## src/rtl/framebuffer_arbiter.sv

```systemverilog
// Double-buffered framebuffer arbiter: display reads front RAM, renderer/clear engine writes back RAM.
// Latency: disp_data valid 1 cycle after disp_addr; renderer writes land in the accept cycle.
// Backpressure: wr_ready drops from swap request until the swap (and optional clear) completes.
//
// Ports:
//   clk, rstn                 clock, async active-low reset
//   frame_start               one-cycle pulse at start of vertical blank (swap point)
//   disp_addr / disp_data     display read port, 1-cycle latency
//   wr_valid/wr_ready/wr_addr/wr_data   renderer write port into the back buffer
//   swap_req, clear_en        request front/back exchange, optionally clearing the new back buffer
//   front_sel, swap_pending, busy       status
//   ram0_* / ram1_*           the two synchronous-read framebuffer RAMs
module framebuffer_arbiter #(
  parameter int unsigned FB_DEPTH    = 384000,
  parameter int unsigned ADDR_W      = 19,
  parameter logic [3:0]  CLEAR_INDEX = 4'd15
) (
  input  logic              clk,
  input  logic              rstn,
  input  logic              frame_start,
  input  logic [ADDR_W-1:0] disp_addr,
  output logic [3:0]        disp_data,
  input  logic              wr_valid,
  output logic              wr_ready,
  input  logic [ADDR_W-1:0] wr_addr,
  input  logic [3:0]        wr_data,
  input  logic              swap_req,
  input  logic              clear_en,
  output logic              front_sel,
  output logic              swap_pending,
  output logic              busy,
  output logic [ADDR_W-1:0] ram0_addr,
  output logic              ram0_we,
  output logic [3:0]        ram0_wdata,
  input  logic [3:0]        ram0_rdata,
  output logic [ADDR_W-1:0] ram1_addr,
  output logic              ram1_we,
  output logic [3:0]        ram1_wdata,
  input  logic [3:0]        ram1_rdata
);

  typedef enum logic [1:0] {
    ST_IDLE      = 2'd0,
    ST_WAIT_SWAP = 2'd1,
    ST_CLEAR     = 2'd2
  } state_e;

  localparam logic [ADDR_W-1:0] LAST_ADDR = ADDR_W'(FB_DEPTH - 1);

  state_e            state_q, state_d;
  logic              front_sel_q, front_sel_d;
  logic              front_sel_dly_q;   // front_sel as seen by the RAM read issued last cycle
  logic              clr_pend_q, clr_pend_d;
  logic [ADDR_W-1:0] clr_cnt_q, clr_cnt_d;

  // Back-buffer port, steered to whichever RAM is not front.
  logic [ADDR_W-1:0] back_addr;
  logic              back_we;
  logic [3:0]        back_wdata;

  always_ff @(posedge clk or negedge rstn) begin
    if (!rstn) begin
      state_q         <= ST_IDLE;
      front_sel_q     <= 1'b0;
      front_sel_dly_q <= 1'b0;
      clr_pend_q      <= 1'b0;
      clr_cnt_q       <= '0;
    end else begin
      state_q         <= state_d;
      front_sel_q     <= front_sel_d;
      front_sel_dly_q <= front_sel_q;
      clr_pend_q      <= clr_pend_d;
      clr_cnt_q       <= clr_cnt_d;
    end
  end

  always_comb begin
    state_d      = state_q;
    front_sel_d  = front_sel_q;
    clr_pend_d   = clr_pend_q;
    clr_cnt_d    = clr_cnt_q;
    back_addr    = '0;
    back_we      = 1'b0;
    back_wdata   = 4'd0;
    wr_ready     = 1'b0;
    swap_pending = 1'b0;
    busy         = 1'b0;

    unique case (state_q)
      ST_IDLE: begin
        wr_ready = 1'b1;
        if (wr_valid) begin
          // Out-of-range writes complete the handshake but never reach the RAM.
          back_addr  = wr_addr;
          back_wdata = wr_data;
          back_we    = (wr_addr <= LAST_ADDR);
        end
        if (swap_req) begin
          // A frame_start in this same cycle is deliberately not honoured.
          clr_pend_d = clear_en;
          state_d    = ST_WAIT_SWAP;
        end
      end

      ST_WAIT_SWAP: begin
        swap_pending = 1'b1;
        if (frame_start) begin
          front_sel_d = ~front_sel_q;
          state_d     = clr_pend_q ? ST_CLEAR : ST_IDLE;
        end
      end

      ST_CLEAR: begin
        // front_sel has already toggled, so the back port now targets the old front buffer.
        busy       = 1'b1;
        back_addr  = clr_cnt_q;
        back_wdata = CLEAR_INDEX;
        back_we    = 1'b1;
        if (clr_cnt_q == LAST_ADDR) begin
          clr_cnt_d = '0;
          state_d   = ST_IDLE;
        end else begin
          clr_cnt_d = clr_cnt_q + 1'b1;
        end
      end

      default: begin
        state_d = ST_IDLE;
      end
    endcase
  end

  // Front RAM sees only display reads; back RAM sees only renderer/clear traffic.
  assign ram0_addr  = front_sel_q ? back_addr  : disp_addr;
  assign ram0_we    = front_sel_q ? back_we    : 1'b0;
  assign ram0_wdata = front_sel_q ? back_wdata : 4'd0;
  assign ram1_addr  = front_sel_q ? disp_addr  : back_addr;
  assign ram1_we    = front_sel_q ? 1'b0       : back_we;
  assign ram1_wdata = front_sel_q ? 4'd0       : back_wdata;

  // Select with the delayed copy so read data stays aligned with its address across a swap.
  assign disp_data  = front_sel_dly_q ? ram1_rdata : ram0_rdata;
  assign front_sel  = front_sel_q;

endmodule
```

## config.mk

```make
export PLATFORM = asap7
export DESIGN_NAME = framebuffer_arbiter
export DESIGN_NICKNAME = d
export VERILOG_FILES = /design/src/rtl/framebuffer_arbiter.sv
export SDC_FILE = /design/constraint.sdc
export NUM_CORES = 1
export LEC_CHECK = 0
export BUFFER_PORTS_ARGS = -buffer_cell BUFx2_ASAP7_75t_R
export CORE_ASPECT_RATIO = 0.9
export CORE_MARGIN = 1
export CORE_UTILIZATION = 50
export CORNER = BC
export DETAILED_ROUTE_END_ITERATION = 7
export PLACE_DENSITY = 0.84
export SYNTH_ARGS = -nofsm -noshare
export SYNTH_HDL_FRONTEND = slang
export SYNTH_SLANG_ARGS = --single-unit
```

## constraint.sdc

```tcl
# times in ps, capacitances in fF
create_clock -name clk -period 254 [get_ports clk]
set_input_delay 50.8 -clock clk [delete_from_list [all_inputs] [get_ports clk]]
set_output_delay 50.8 -clock clk [all_outputs]
set_load 2 [all_outputs]
```

=== After elaboration in Yosys (flattened, before gate mapping) ===
Cells that the tools add are included.

* Input bits: 56
* Register bits after elaboration: 24
* Logic and storage cells: 40
* Output and inout bits: 56

* Bitwise logic cells: 1
* Muxes and demuxes: 22
* Magnitude comparators: 1
* Add/subtract/negate cells: 1
* Equal/unequal tests: 6
* Reductions and logical operators: 4

{| class="wikitable"
|+ Operator list
! cell !! number
|-
| $mux W19 || 4
|-
| $pmux W19 S2 || 1
|-
| $add A19 B1 Y19 const B || 1
|-
| $eq A19 B19 Y1 const B || 1
|-
| $le A19 B19 Y1 const B || 1
|-
| $mux W4 || 4
|-
| $mux W2 || 4
|-
| $pmux W4 S2 || 1
|-
| $mux W1 || 6
|-
| $ne A2 B2 Y1 const B || 3
|-
| $pmux W2 S3 || 1
|-
| $reduce_and A2 Y1 || 2
|-
| $reduce_and A3 Y1 || 1
|-
| $eq A2 B1 Y1 const B || 1
|-
| $eq A2 B2 Y1 const B || 1
|-
| $logic_not A2 Y1 || 1
|-
| $pmux W1 S2 || 1
|-
| $not A1 Y1 || 1
|}

=== Logic depth before layout (Yosys ltp) ===
Gate-level depths: netlist of the first run.

* Depth after elaboration: 4
* Mapped depth: 6

=== Worst setup path before layout of the first run ===
Ideal clock, no wire load.

* Kind: register to output
* Start: register state_q[1]
* End: output port ram0_wdata[0]
* Data required time: 203.2 ps
* Stages on the path, launching flop included: 6
* Slack: 43.5 ps
* Data arrival time: 159.7 ps
* Cell sequence: DFFASRHQNx1 > INVx1 > NAND2x1 > INVx1 > BUFx2 > OA21x2

* Word-level cells in the longest chain between the ends: 3
* Elaborated cells between the ends (all ways): 4

{| class="wikitable"
|+ Ends and longest elaborated chain
! element !! line !! RTL
|-
| from (decl) || 50 || <nowiki>state_e state_q, state_d;</nowiki>
|-
| from (signal assigned) || 69 || <nowiki>state_q <= state_d;</nowiki>
|-
| $eq A2 B2 Y1 / $logic_not A2 Y1 (equally long branches) || 89 || <nowiki>unique case (state_q)</nowiki>
|-
| $pmux W4 S2 * || 89 ||
|-
| $mux W4 * || 136 || <nowiki>assign ram0_wdata = front_sel_q ? back_wdata : 4'd0;</nowiki>
|-
| to (decl) || 34 || <nowiki>output logic [3:0] ram0_wdata,</nowiki>
|}

Every way passes the cells marked *; elsewhere a longest branch is shown, timed or not.

=== Worst setup path after layout of the first run ===
* Start: register state_q[1]
* End: output port ram1_wdata[3]

* Word-level cells in the longest chain between the ends: 3
* Elaborated cells between the ends (all ways): 4

{| class="wikitable"
|+ Ends and longest elaborated chain
! element !! line !! RTL
|-
| $eq A2 B2 Y1 / $logic_not A2 Y1 (equally long branches) || 89 ||
|-
| $pmux W4 S2 * || 89 ||
|-
| $mux W4 * || 139 || <nowiki>assign ram1_wdata = front_sel_q ? 4'd0 : back_wdata;</nowiki>
|-
| to (decl) || 38 || <nowiki>output logic [3:0] ram1_wdata,</nowiki>
|}

Marks and branches as above.

==> run metrics, run 1 <==
status=finished, final reports clean; DIE HEIGHT=9.629 um; slew margin rel.=0.7059; Pint=0.0006208 W; hold_ws=18.43 ps; number of port buffers=111; DP HPWL=702.7 um; switching part of the total=0.4295; Final Util=0.7096; Core Area=61.41 sq um; global-route wire length before repair=1352 um; number of remaining DRC errors=0; fraction of power consumed by sequential logic=0.151; commonest non-fill, non-tap cells in the layout=BUFx2_ASAP7_75t_R (99), OA21x2_ASAP7_75t_R (35), INVx1_ASAP7_75t_R (25); Sinks on Clock Net=24; Worst-path clk slew=32 ps; total design power=0.001088 W; synthesized cell area=32.34 sq um; total routing usage reported by global routing=0.1023; synthesis-stage register bit count=24; M2 Routed Length=264 um; Net Sw Power=0.0004674 W; global-route congestion overflow total=0; worst setup path class=flop to output port; M4 wire length=125 um; global routing M3 resource utilization=0.2142; 1st-pass router iterations=5; minimum clock period=252.1 ps; dominant cell type by area after synthesis=DFFASRHQNx1_ASAP7_75t_R; critical path endpoint category=output port; number of clock buffers inserted by TritonCTS=3; share of the synthesized area in the top cell type=0.2813; WP data required=203 ps; total wirelength of the detailed-routed design=864 um; M3 WL=408 um; placer's final routability congestion estimate=0.5723; Hold WC Path Type=input port to async pin; final sum of negative setup slack=0 ps; Die Wd=10.48 um; Gate power share=0.790; Avg Synthesized Cell Area=0.1211 sq um; dominant cells by area after synthesis=DFFASRHQNx1_ASAP7_75t_R (28%), OA21x2_ASAP7_75t_R (11%), AO32x1_ASAP7_75t_R (6.5%); Peak Freq=3.967 GHz; MaxCap Viol Count=0; most common cell after layout, fill and taps aside=BUFx2_ASAP7_75t_R; number of placement rows=27; worst-case reg-to-reg path depth=6; arrival time at the worst endpoint=201 ps; largest net degree at the start of global routing=46; iteration-0 DRC count of the detailed router=79; proportion of synthesized chip area in sequential cells=0.2813; Unique masters post-synth=28; M2 track demand over resource=0.2080; count of nets left with antenna violations after detail routing=0; Most Used Layer, Global Route=M3; number of vias per cell=6.896; H-tree depth=1; TritonCTS clock tree=done; critical register-to-register path startpoint=state_q[0]; average routed wire per standard cell=1.907 um; setup slack, reg-to-reg=28 ps; setup slack after layout=1.949 ps; part of the total power dissipated in the clock network=0.059; number of ports placed on the die boundary=112; maximum VDD drop=5.306 mV; Final Max Slew Viols=0; final clock skew=3.532 ps; cell at the root of the clock tree=BUFx2_ASAP7_75t_R; Tightest Pin Transition=94.12 ps; Layout Area Growth over Synthesis=34.76%; Pwr per Cell Area=24970 nW/um^2; share of post-route cells with drive strength above 1=0.5915; via count of the first global-routing pass=2943; origin of the worst setup path=state_q[1]; leakage power=25.51 nW; warnings from Yosys=1; placement-stage worst setup slack=16.10 ps; number of standard cells after synthesis=267; Setup violations, final=0; CP startpoint kind=flop; effective utilization at floorplan=0.5266; number of nets at the end of the flow=456; Worst Path Max Fanout=9; total count of hold-check failures in the final report=0; clock latency at the later pin of the worst-skew pair=37 ps; diode count=0; ratio of final minimum period to clock period=0.9923; floorplan die area=100.9 sq um; number of buffers on the longest clock path=2; routed vias=3124; M4 track utilization from global routing=0.03949; setup repair after global routing missed its margin=true; r2r endpoint=clr_cnt_q[18]
## timing repair
item                                   in CTS  in global routing
setup endpoints to repair                  46                 48
gates resized for setup                     2                 22
setup buffers                               2                  2
pin swaps                                   0                 10
endpoints found under the hold margin       0                  0
hold buffers                                0                  0
## per-stage QoR
stage | cells | area [sq um]
CTS | 451 | 42.87
detailed placement | 445 | 42.37
global route | 453 | 43.58
global placement | 445 | 42.37
finish | 453 | 43.58
floorplan | 290 | 33.34
## state kept, by name, indices dropped and copies added (netlist names)
name	flops
clr_pend_q	1
front_sel	1
front_sel_dly_q	1
state_q	2
clr_cnt_q	19
## synth_stat cells, drive strengths merged
cell type   n
OA21       35
BUF        18
XNOR2      13
AO32       18
OR3        12
AND3       10
NOR2        5
TIEHI       1
NOR3        4
OR2        24
AND2       23
OR4         8
NAND2       3
AO22        1
OAI22       1
DFFASRHQN  24
AO21       22
INV        26
OA211       5
OR5         6
OAI21       2
AO221       6
## cell families (layout without fill, tap and decap cells)
kind of cell	Yosys count	after routing	synth area share
xor+xnor	13	13	0.06447
compound gates	90	90	0.2958
flops	24	24	0.2813
other cells	1	24	0.001353
buf+inv	44	153	0.07665
simple gates	95	95	0.2804
## power groups by stage
stage	Combinational, W	Clock, W	Sequential (W)
after floorplan	0.000589	0	0.000161
after global placement	0.000797	0	0.000169
after detailed placement	0.000806	0	0.000169
after CTS	0.000819	0.0000653	0.000164
after global routing	0.000891	0.0000685	0.000167
final	0.000860	0.0000644	0.000164
## final cells by class
class	count	area (sq um)
fill	369	17.83
clock inverter	1	0.07290
tap	54	1.575
inverter	26	1.152
tie	24	1.050
clock buffer	3	0.2187
sequential	24	9.098
multi-input combinational	198	20.89
timing repair buffer	123	9.521
## how the worst max path moves through the flow
stage	to
floorplan	ram0_wdata[0]
finish	ram1_wdata[3]
CTS	ram1_wdata[0]
detailed placement	ram0_addr[2]
global route	ram1_wdata[0]
global placement	ram0_addr[8]
## critical path, stage by stage, from the launching register on
cell and delay (ps):
DFFASRHQNx1_ASAP7_75t_R 52, INVx1_ASAP7_75t_R 13, NAND2x1_ASAP7_75t_R 23, INVx2_ASAP7_75t_R 19
BUFx3_ASAP7_75t_R 23, OA21x2_ASAP7_75t_R 18, BUFx2_ASAP7_75t_R 15
## per-layer routing
layer,vias to the layer above,share of wire
M3,274,0.47
M1,1200,-
M2,1593,0.31
M7,-,0
M4,57,0.14
M5,0,0.075
M6,0,0
No activity file was read; power rests on OpenSTA's default activity.
==> run 2, diff against run 1 <==
--- a/config.mk
+++ b/config.mk
@@ -6,9 +6,11 @@
 export NUM_CORES = 1
 export LEC_CHECK = 0
 export BUFFER_PORTS_ARGS = -buffer_cell BUFx2_ASAP7_75t_R
+export CELL_PAD_IN_SITES_DETAIL_PLACEMENT = 0
+export CELL_PAD_IN_SITES_GLOBAL_PLACEMENT = 1
 export CORE_ASPECT_RATIO = 0.9
 export CORE_MARGIN = 1
-export CORE_UTILIZATION = 50
+export CORE_UTILIZATION = 37
 export CORNER = BC
 export DETAILED_ROUTE_END_ITERATION = 7
 export PLACE_DENSITY = 0.84
==> run 2 against run 1 <==
Compared with the run above:
- cell count grew 2.2%
- sequential power about the same
- via count down 0.67%
- flip-flop and latch count unchanged
- routed wire length rose by 3.6%
- largest cell class unchanged
==> run metrics, run 2 (synthesized netlist as in run 1, its figures left out) <==
status=finished, final reports clean (unchanged); largest net degree at the start of global routing=46 (unchanged); share of post-route cells with drive strength above 1=0.5915 (unchanged); total count of hold-check failures in the final report=0 (unchanged); Die Wd=11.85 um (was 10.48 um); hold_ws=19.33 ps (was 18.43 ps); global-route wire length before repair=1396 um (was 1352 um); number of remaining DRC errors=0 (unchanged); leakage power=25.09 nW (was 25.51 nW); iteration-0 DRC count of the detailed router=81 (was 79); Final Util=0.5127 (was 0.7096); DIE HEIGHT=10.87 um (was 9.629 um); WP data required=203 ps (about the same); TritonCTS clock tree=done (unchanged); origin of the worst setup path=state_q[0] (was state_q[1]); switching part of the total=0.4396 (was 0.4295); count of nets left with antenna violations after detail routing=0 (unchanged); maximum VDD drop=11.81 mV (was 5.306 mV); final clock skew=4.114 ps (was 3.532 ps); commonest non-fill, non-tap cells in the layout=BUFx2_ASAP7_75t_R (115), OA21x2_ASAP7_75t_R (35), INVx1_ASAP7_75t_R (25) (was BUFx2_ASAP7_75t_R (99), OA21x2_ASAP7_75t_R (35), INVx1_ASAP7_75t_R (25)); Non-Filler Instances=463 (was 453); global-route congestion overflow total=0 (unchanged); Peak Freq=4.039 GHz (was 3.967 GHz); most common cell after layout, fill and taps aside=BUFx2_ASAP7_75t_R (unchanged); M3 WL=411 um (was 408 um); Tightest Pin Transition=90.03 ps (was 94.12 ps); Core Area=84.91 sq um (was 61.41 sq um); slew margin rel.=0.7186 (was 0.7059); M4 wire length=125 um (unchanged); average routed wire per standard cell=1.933 um (was 1.907 um); placer's final routability congestion estimate=0.5659 (was 0.5723); number of nets at the end of the flow=456 (unchanged); slowest stage cell on the critical path=DFFASRHQNx1_ASAP7_75t_R (unchanged); minimum clock period=247.6 ps (was 252.1 ps); Pwr per Cell Area=24210 nW/um^2 (was 24970 nW/um^2); Hold WC Path Type=input port to async pin (unchanged); total routing usage reported by global routing=0.08213 (was 0.1023); critical register-to-register path startpoint=clr_cnt_q[1] (was state_q[0]); Net Sw Power=0.0004632 W (was 0.0004674 W); cells along the critical path=AND3x2, BUFx6f, AO32x1, OA21x2, BUFx2 (was INVx1, NAND2x1, INVx2, BUFx3, OA21x2, BUFx2); cell at the root of the clock tree=BUFx2_ASAP7_75t_R (unchanged); MaxCap Viol Count=0 (unchanged); total wirelength of the detailed-routed design=895 um (was 864 um); Gate power share=0.781 (was 0.790); register with the most flip-flops=clr_cnt_q (unchanged); fraction of power consumed by sequential logic=0.158 (was 0.151); Sinks on Clock Net=24 (unchanged); Worst-path clk slew=33 ps (was 32 ps); clock latency at the later pin of the worst-skew pair=38 ps (was 37 ps); effective utilization at floorplan=0.3808 (was 0.5266); number of port buffers=111 (unchanged); H-tree depth=1 (unchanged); number of vias per cell=6.702 (was 6.896); 1st-pass router iterations=4 (was 5); worst setup path class=flop to output port (unchanged); Final Max Slew Viols=0 (unchanged); floorplan die area=128.8 sq um (was 100.9 sq um); area of the multi-input gates=20.79 sq um (was 20.89 sq um); number of ports placed on the die boundary=112 (unchanged); part of the total power dissipated in the clock network=0.061 (was 0.059); CP startpoint kind=flop (unchanged); M2 Routed Length=307 um (was 264 um); number of placement rows=32 (was 27); DP HPWL=717.1 um (was 702.7 um); number of buffers on the longest clock path=2 (unchanged); Slowest Stage Delay on Critical Path=57 ps (was 52 ps); worst-case reg-to-reg path depth=4 (was 6); sequential cell area=9.098 sq um (unchanged); Pint=0.0005906 W (was 0.0006208 W); Regs by FF count=clr_cnt_q: 19 flops, state_q: 2 flops (unchanged); fillers=501 (was 369); final sum of negative setup slack=0 ps (unchanged); critical path endpoint category=output port (unchanged); Setup violations, final=0 (unchanged); diode count=0 (unchanged); via count of the first global-routing pass=2862 (was 2943); ratio of final minimum period to clock period=0.9747 (was 0.9923); Layout Area Growth over Synthesis=34.63% (was 34.76%); number of clock buffers inserted by TritonCTS=3 (unchanged); routed vias=3103 (was 3124); arrival time at the worst endpoint=197 ps (was 201 ps); Worst Path Max Fanout=11 (was 9); placed cell count=454 (was 445); max FFs per register=19 (unchanged); setup slack, reg-to-reg=34 ps (was 28 ps)
## run 2: timing repair
item,CTS,global route
resized for setup,1,10
hold buffers,0,0
setup buffers,1,2
setup endpoints to repair,34,48
pin swaps,0,3
cloned,0,2
## run 2: worst paths after layout
kind | endpoint
max in group asynchronous | clr_cnt_q[13]
max reg2reg | clr_cnt_q[18]
min | clr_cnt_q[5]
min reg2reg | state_q[1]
min in group clk | clr_pend_q
max | ram0_addr[8]
## run 2: area by class of cell
type / instances / share of cell area
Inverter: 26 / 0.02679
Clock inverter: 1 / 0.001674
Tap cell: 64 / 0.04287
Timing Repair Buffer: 123 / 0.2130
Multi-Input combinational cell: 198 / 0.4776
Clock buffer: 3 / 0.005023
Tie cell: 24 / 0.02411
Sequential cell: 24 / 0.2090
## run 2: metrics by stage
step           worst slack, ps  instance area [sq um]  total power, W
5_1_grt                -0.1037                  43.54        0.001098
3_5_place_dp             32.37                  42.57       0.0009692
3_3_place_gp             32.95                  42.57       0.0009653
2_1_floorplan            43.49                  33.34       0.0007501
4_1_cts                 0.9472                  42.97        0.001039
6_report                 6.436                  43.54        0.001054
## run 2: power by group through the flow
stage / clock, W / sequential (W) / combinational [W]
6_report: 0.0000647 / 0.000167 / 0.000823
5_1_grt: 0.0000687 / 0.000169 / 0.000861
4_1_cts: 0.0000664 / 0.000166 / 0.000806
3_5_place_dp: 0 / 0.000171 / 0.000799
3_3_place_gp: 0 / 0.000170 / 0.000795
2_1_floorplan: 0 / 0.000161 / 0.000589
## run 2: routing by layer
metal	track usage	up-vias	share of wire
M1	-	1200	-
M2	0.1861	1622	0.34
M3	0.1547	232	0.46
M4	0.03513	49	0.14
M5	0.02730	0	0.057
M6	0	0	0
M7	0	-	0
## run 2: worst max-delay path, delay by kind of cell (launching register included)
kind | cells | cell delay [ps]
DFF | 1 | 57
AOI/OAI and AO/OA | 2 | 44
buffers and inverters | 2 | 30
and+or+nand+nor | 1 | 23
==> run 3, diff against run 2 <==
--- a/config.mk
+++ b/config.mk
@@ -13,7 +13,7 @@
 export CORE_UTILIZATION = 37
 export CORNER = BC
 export DETAILED_ROUTE_END_ITERATION = 7
-export PLACE_DENSITY = 0.84
+export PLACE_DENSITY_LB_ADDON = 0.1
 export SYNTH_ARGS = -nofsm -noshare
 export SYNTH_HDL_FRONTEND = slang
 export SYNTH_SLANG_ARGS = --single-unit
==> run 3 against run 2 <==
Compared with the run above:
- the run now ends with setup timing unresolved
- routed wire length increased by 2.9%
- flip-flop and latch count unchanged
- critical path type unchanged
- fmax fell by 2.6%
- critical path depth unchanged
- count of clock-buffer cells in the layout rose by 1
- clock skew is 0.20 ps higher
==> run metrics, run 3 (synthesized netlist as in run 1, its figures left out) <==
status=complete, but fails checks (was finished, final reports clean); failing checks=setup timing; final design area excluding fillers=45.02 sq um (was 43.54 sq um); DP HPWL=728.4 um (was 717.1 um); diode count=0 (unchanged); cell at the root of the clock tree=BUFx2_ASAP7_75t_R (unchanged); cells along the critical path=AND3x4, BUFx6f, AO32x1, OA21x2, BUFx3 (was AND3x2, BUFx6f, AO32x1, OA21x2, BUFx2); 1st-pass router iterations=4 (unchanged); share of post-route cells with drive strength above 1=0.5970 (was 0.5915); Slowest Stage Delay on Critical Path=59 ps (was 57 ps); Final Max Slew Viols=0 (unchanged); average routed wire per standard cell=1.976 um (was 1.933 um); via count of the first global-routing pass=2855 (was 2862); commonest non-fill, non-tap cells in the layout=BUFx2_ASAP7_75t_R (76), BUFx3_ASAP7_75t_R (44), OA21x2_ASAP7_75t_R (35) (was BUFx2_ASAP7_75t_R (115), OA21x2_ASAP7_75t_R (35), INVx1_ASAP7_75t_R (25)); cell class contributing the biggest share of worst-path delay=flip-flops (unchanged); register with the most flip-flops=clr_cnt_q (unchanged); most common cell after layout, fill and taps aside=BUFx2_ASAP7_75t_R (unchanged); clock latency at the later pin of the worst-skew pair=38 ps (about the same); Tightest Pin Transition=90.22 ps (was 90.03 ps); CP Buf/Inv Count=2 (unchanged); total design power=0.001149 W (was 0.001054 W); Layout Area Growth over Synthesis=39.23% (was 34.63%); number of buffers on the longest clock path=2 (unchanged); M2 Routed Length=334 um (was 307 um); number of port buffers=111 (unchanged); global-route wire length before repair=1413 um (was 1396 um); count of nets left with antenna violations after detail routing=0 (unchanged); Die Wd=11.85 um (unchanged); slew margin rel.=0.7181 (was 0.7186); CP startpoint kind=flop (unchanged); maximum VDD drop=7.137 mV (was 11.81 mV); hold-fix buffer count after cts=0 (unchanged); number of ports placed on the die boundary=112 (unchanged); number of clock buffers inserted by TritonCTS=3 (unchanged); H-tree depth=1 (unchanged); routed vias=3063 (was 3103); final clock skew=4.313 ps (was 4.114 ps); leakage power=27.05 nW (was 25.09 nW); total routing usage reported by global routing=0.08388 (was 0.08213); number of remaining DRC errors=0 (unchanged); floorplan die area=128.8 sq um (unchanged); total count of hold-check failures in the final report=0 (unchanged); arrival time at the worst endpoint=203 ps (was 197 ps); setup slack after layout=-0.2507 ps (was 6.436 ps); minimum clock period=254.3 ps (was 247.6 ps); placer's final routability congestion estimate=0.5653 (was 0.5659); total wirelength of the detailed-routed design=921 um (was 895 um); DIE HEIGHT=10.87 um (unchanged); Setup violations, final=2 (was 0); global-route congestion overflow total=0 (unchanged); iteration-0 DRC count of the detailed router=73 (was 81); Worst-path clk slew=32 ps (was 33 ps); effective utilization at floorplan=0.3808 (unchanged); MaxCap Viol Count=0 (unchanged); M3 WL=421 um (was 411 um); largest net degree at the start of global routing=46 (unchanged); fillers=515 (was 501); M4 wire length=110 um (was 125 um); WP data required=203 ps (about the same); Core Area=84.91 sq um (unchanged); number of placement rows=32 (unchanged); hold_ws=20.49 ps (was 19.33 ps); Placed Instance Area=42.63 sq um (was 42.57 sq um); Peak Freq=3.933 GHz (was 4.039 GHz); number of nets at the end of the flow=459 (was 456); setup repair after global routing missed its margin=true; critical path endpoint category=output port (unchanged); ratio of final minimum period to clock period=1.001 (was 0.9747); worst setup path class=flop to output port (unchanged); placed cell count=454 (unchanged); Regs by FF count=clr_cnt_q: 19 flops, state_q: 2 flops (unchanged); Hold WC Path Type=input port to async pin (unchanged); TritonCTS clock tree=done (unchanged); Sinks on Clock Net=24 (unchanged); Worst Path Max Fanout=9 (was 11); Non-Filler Instances=466 (was 463); number of vias per cell=6.573 (was 6.702); max FFs per register=19 (unchanged); slowest stage cell on the critical path=DFFASRHQNx1_ASAP7_75t_R (unchanged); Pwr per Cell Area=25530 nW/um^2 (was 24210 nW/um^2)
-- run 3: cell count changes in the layout (fill, tap and decap cells not counted), sizes merged --
cell  previous run  this run
BUF            126       130
INV             27        26
-- run 3: cell type report --
cell class                 instances  area [sq um]  area share
clock buffer                       4        0.3937    0.008744
timing repair buffer             126         10.53      0.2338
tap                               64         1.866     0.04145
multi-input combinational        198         20.89      0.4641
tie                               24         1.050     0.02332
inverter                          26         1.196     0.02655
sequential                        24         9.098      0.2021
-- run 3: per-stage QoR --
step | util | setup TNS (ps) | setup slack (ps)
global placement | 0.5021 | 0 | 30.26
finish | 0.5302 | -0.3134 | -0.2507
detailed placement | 0.5021 | 0 | 30.31
CTS | 0.5089 | -26.68 | -3.002
floorplan | - | 0 | 43.49
global route | 0.5302 | -166.9 | -7.162
-- run 3: worst paths after layout --
path,from,end,slack (ps),cells past startpoint
max in group asynchronous,rstn,clr_cnt_q[18],213,1
min in group clk,clear_en,clr_pend_q,22,2
worst max register to register,state_q[0],clr_cnt_q[18],32,5
worst min register to register,clr_pend_q,clr_pend_q,55,2
worst max-delay path,state_q[1],ram0_addr[4],-0.3,5
worst min-delay path,rstn,clr_cnt_q[8],20,1
-- run 3: power by group --
group          switching, W  total (W)  internal, W
clock             0.0000448  0.0000788    0.0000339
sequential        0.0000328   0.000168     0.000135
combinational      0.000397   0.000902     0.000506
-- run 3: per-layer routing --
| layer | global-route usage | part of all wire |
|---|---|---|
| M7 | 0 | 0 |
| M2 | 0.1842 | 0.36 |
| M6 | 0 | 0 |
| M5 | 0.03143 | 0.059 |
| M3 | 0.1615 | 0.46 |
| M4 | 0.03354 | 0.12 |
-- run 3: timing repair --
action,4_1_cts,5_1_grt
pin swaps,0,12
setup endpoints to repair,48,48
resized for setup,1,56
setup buffers,2,5
gates cloned,0,1
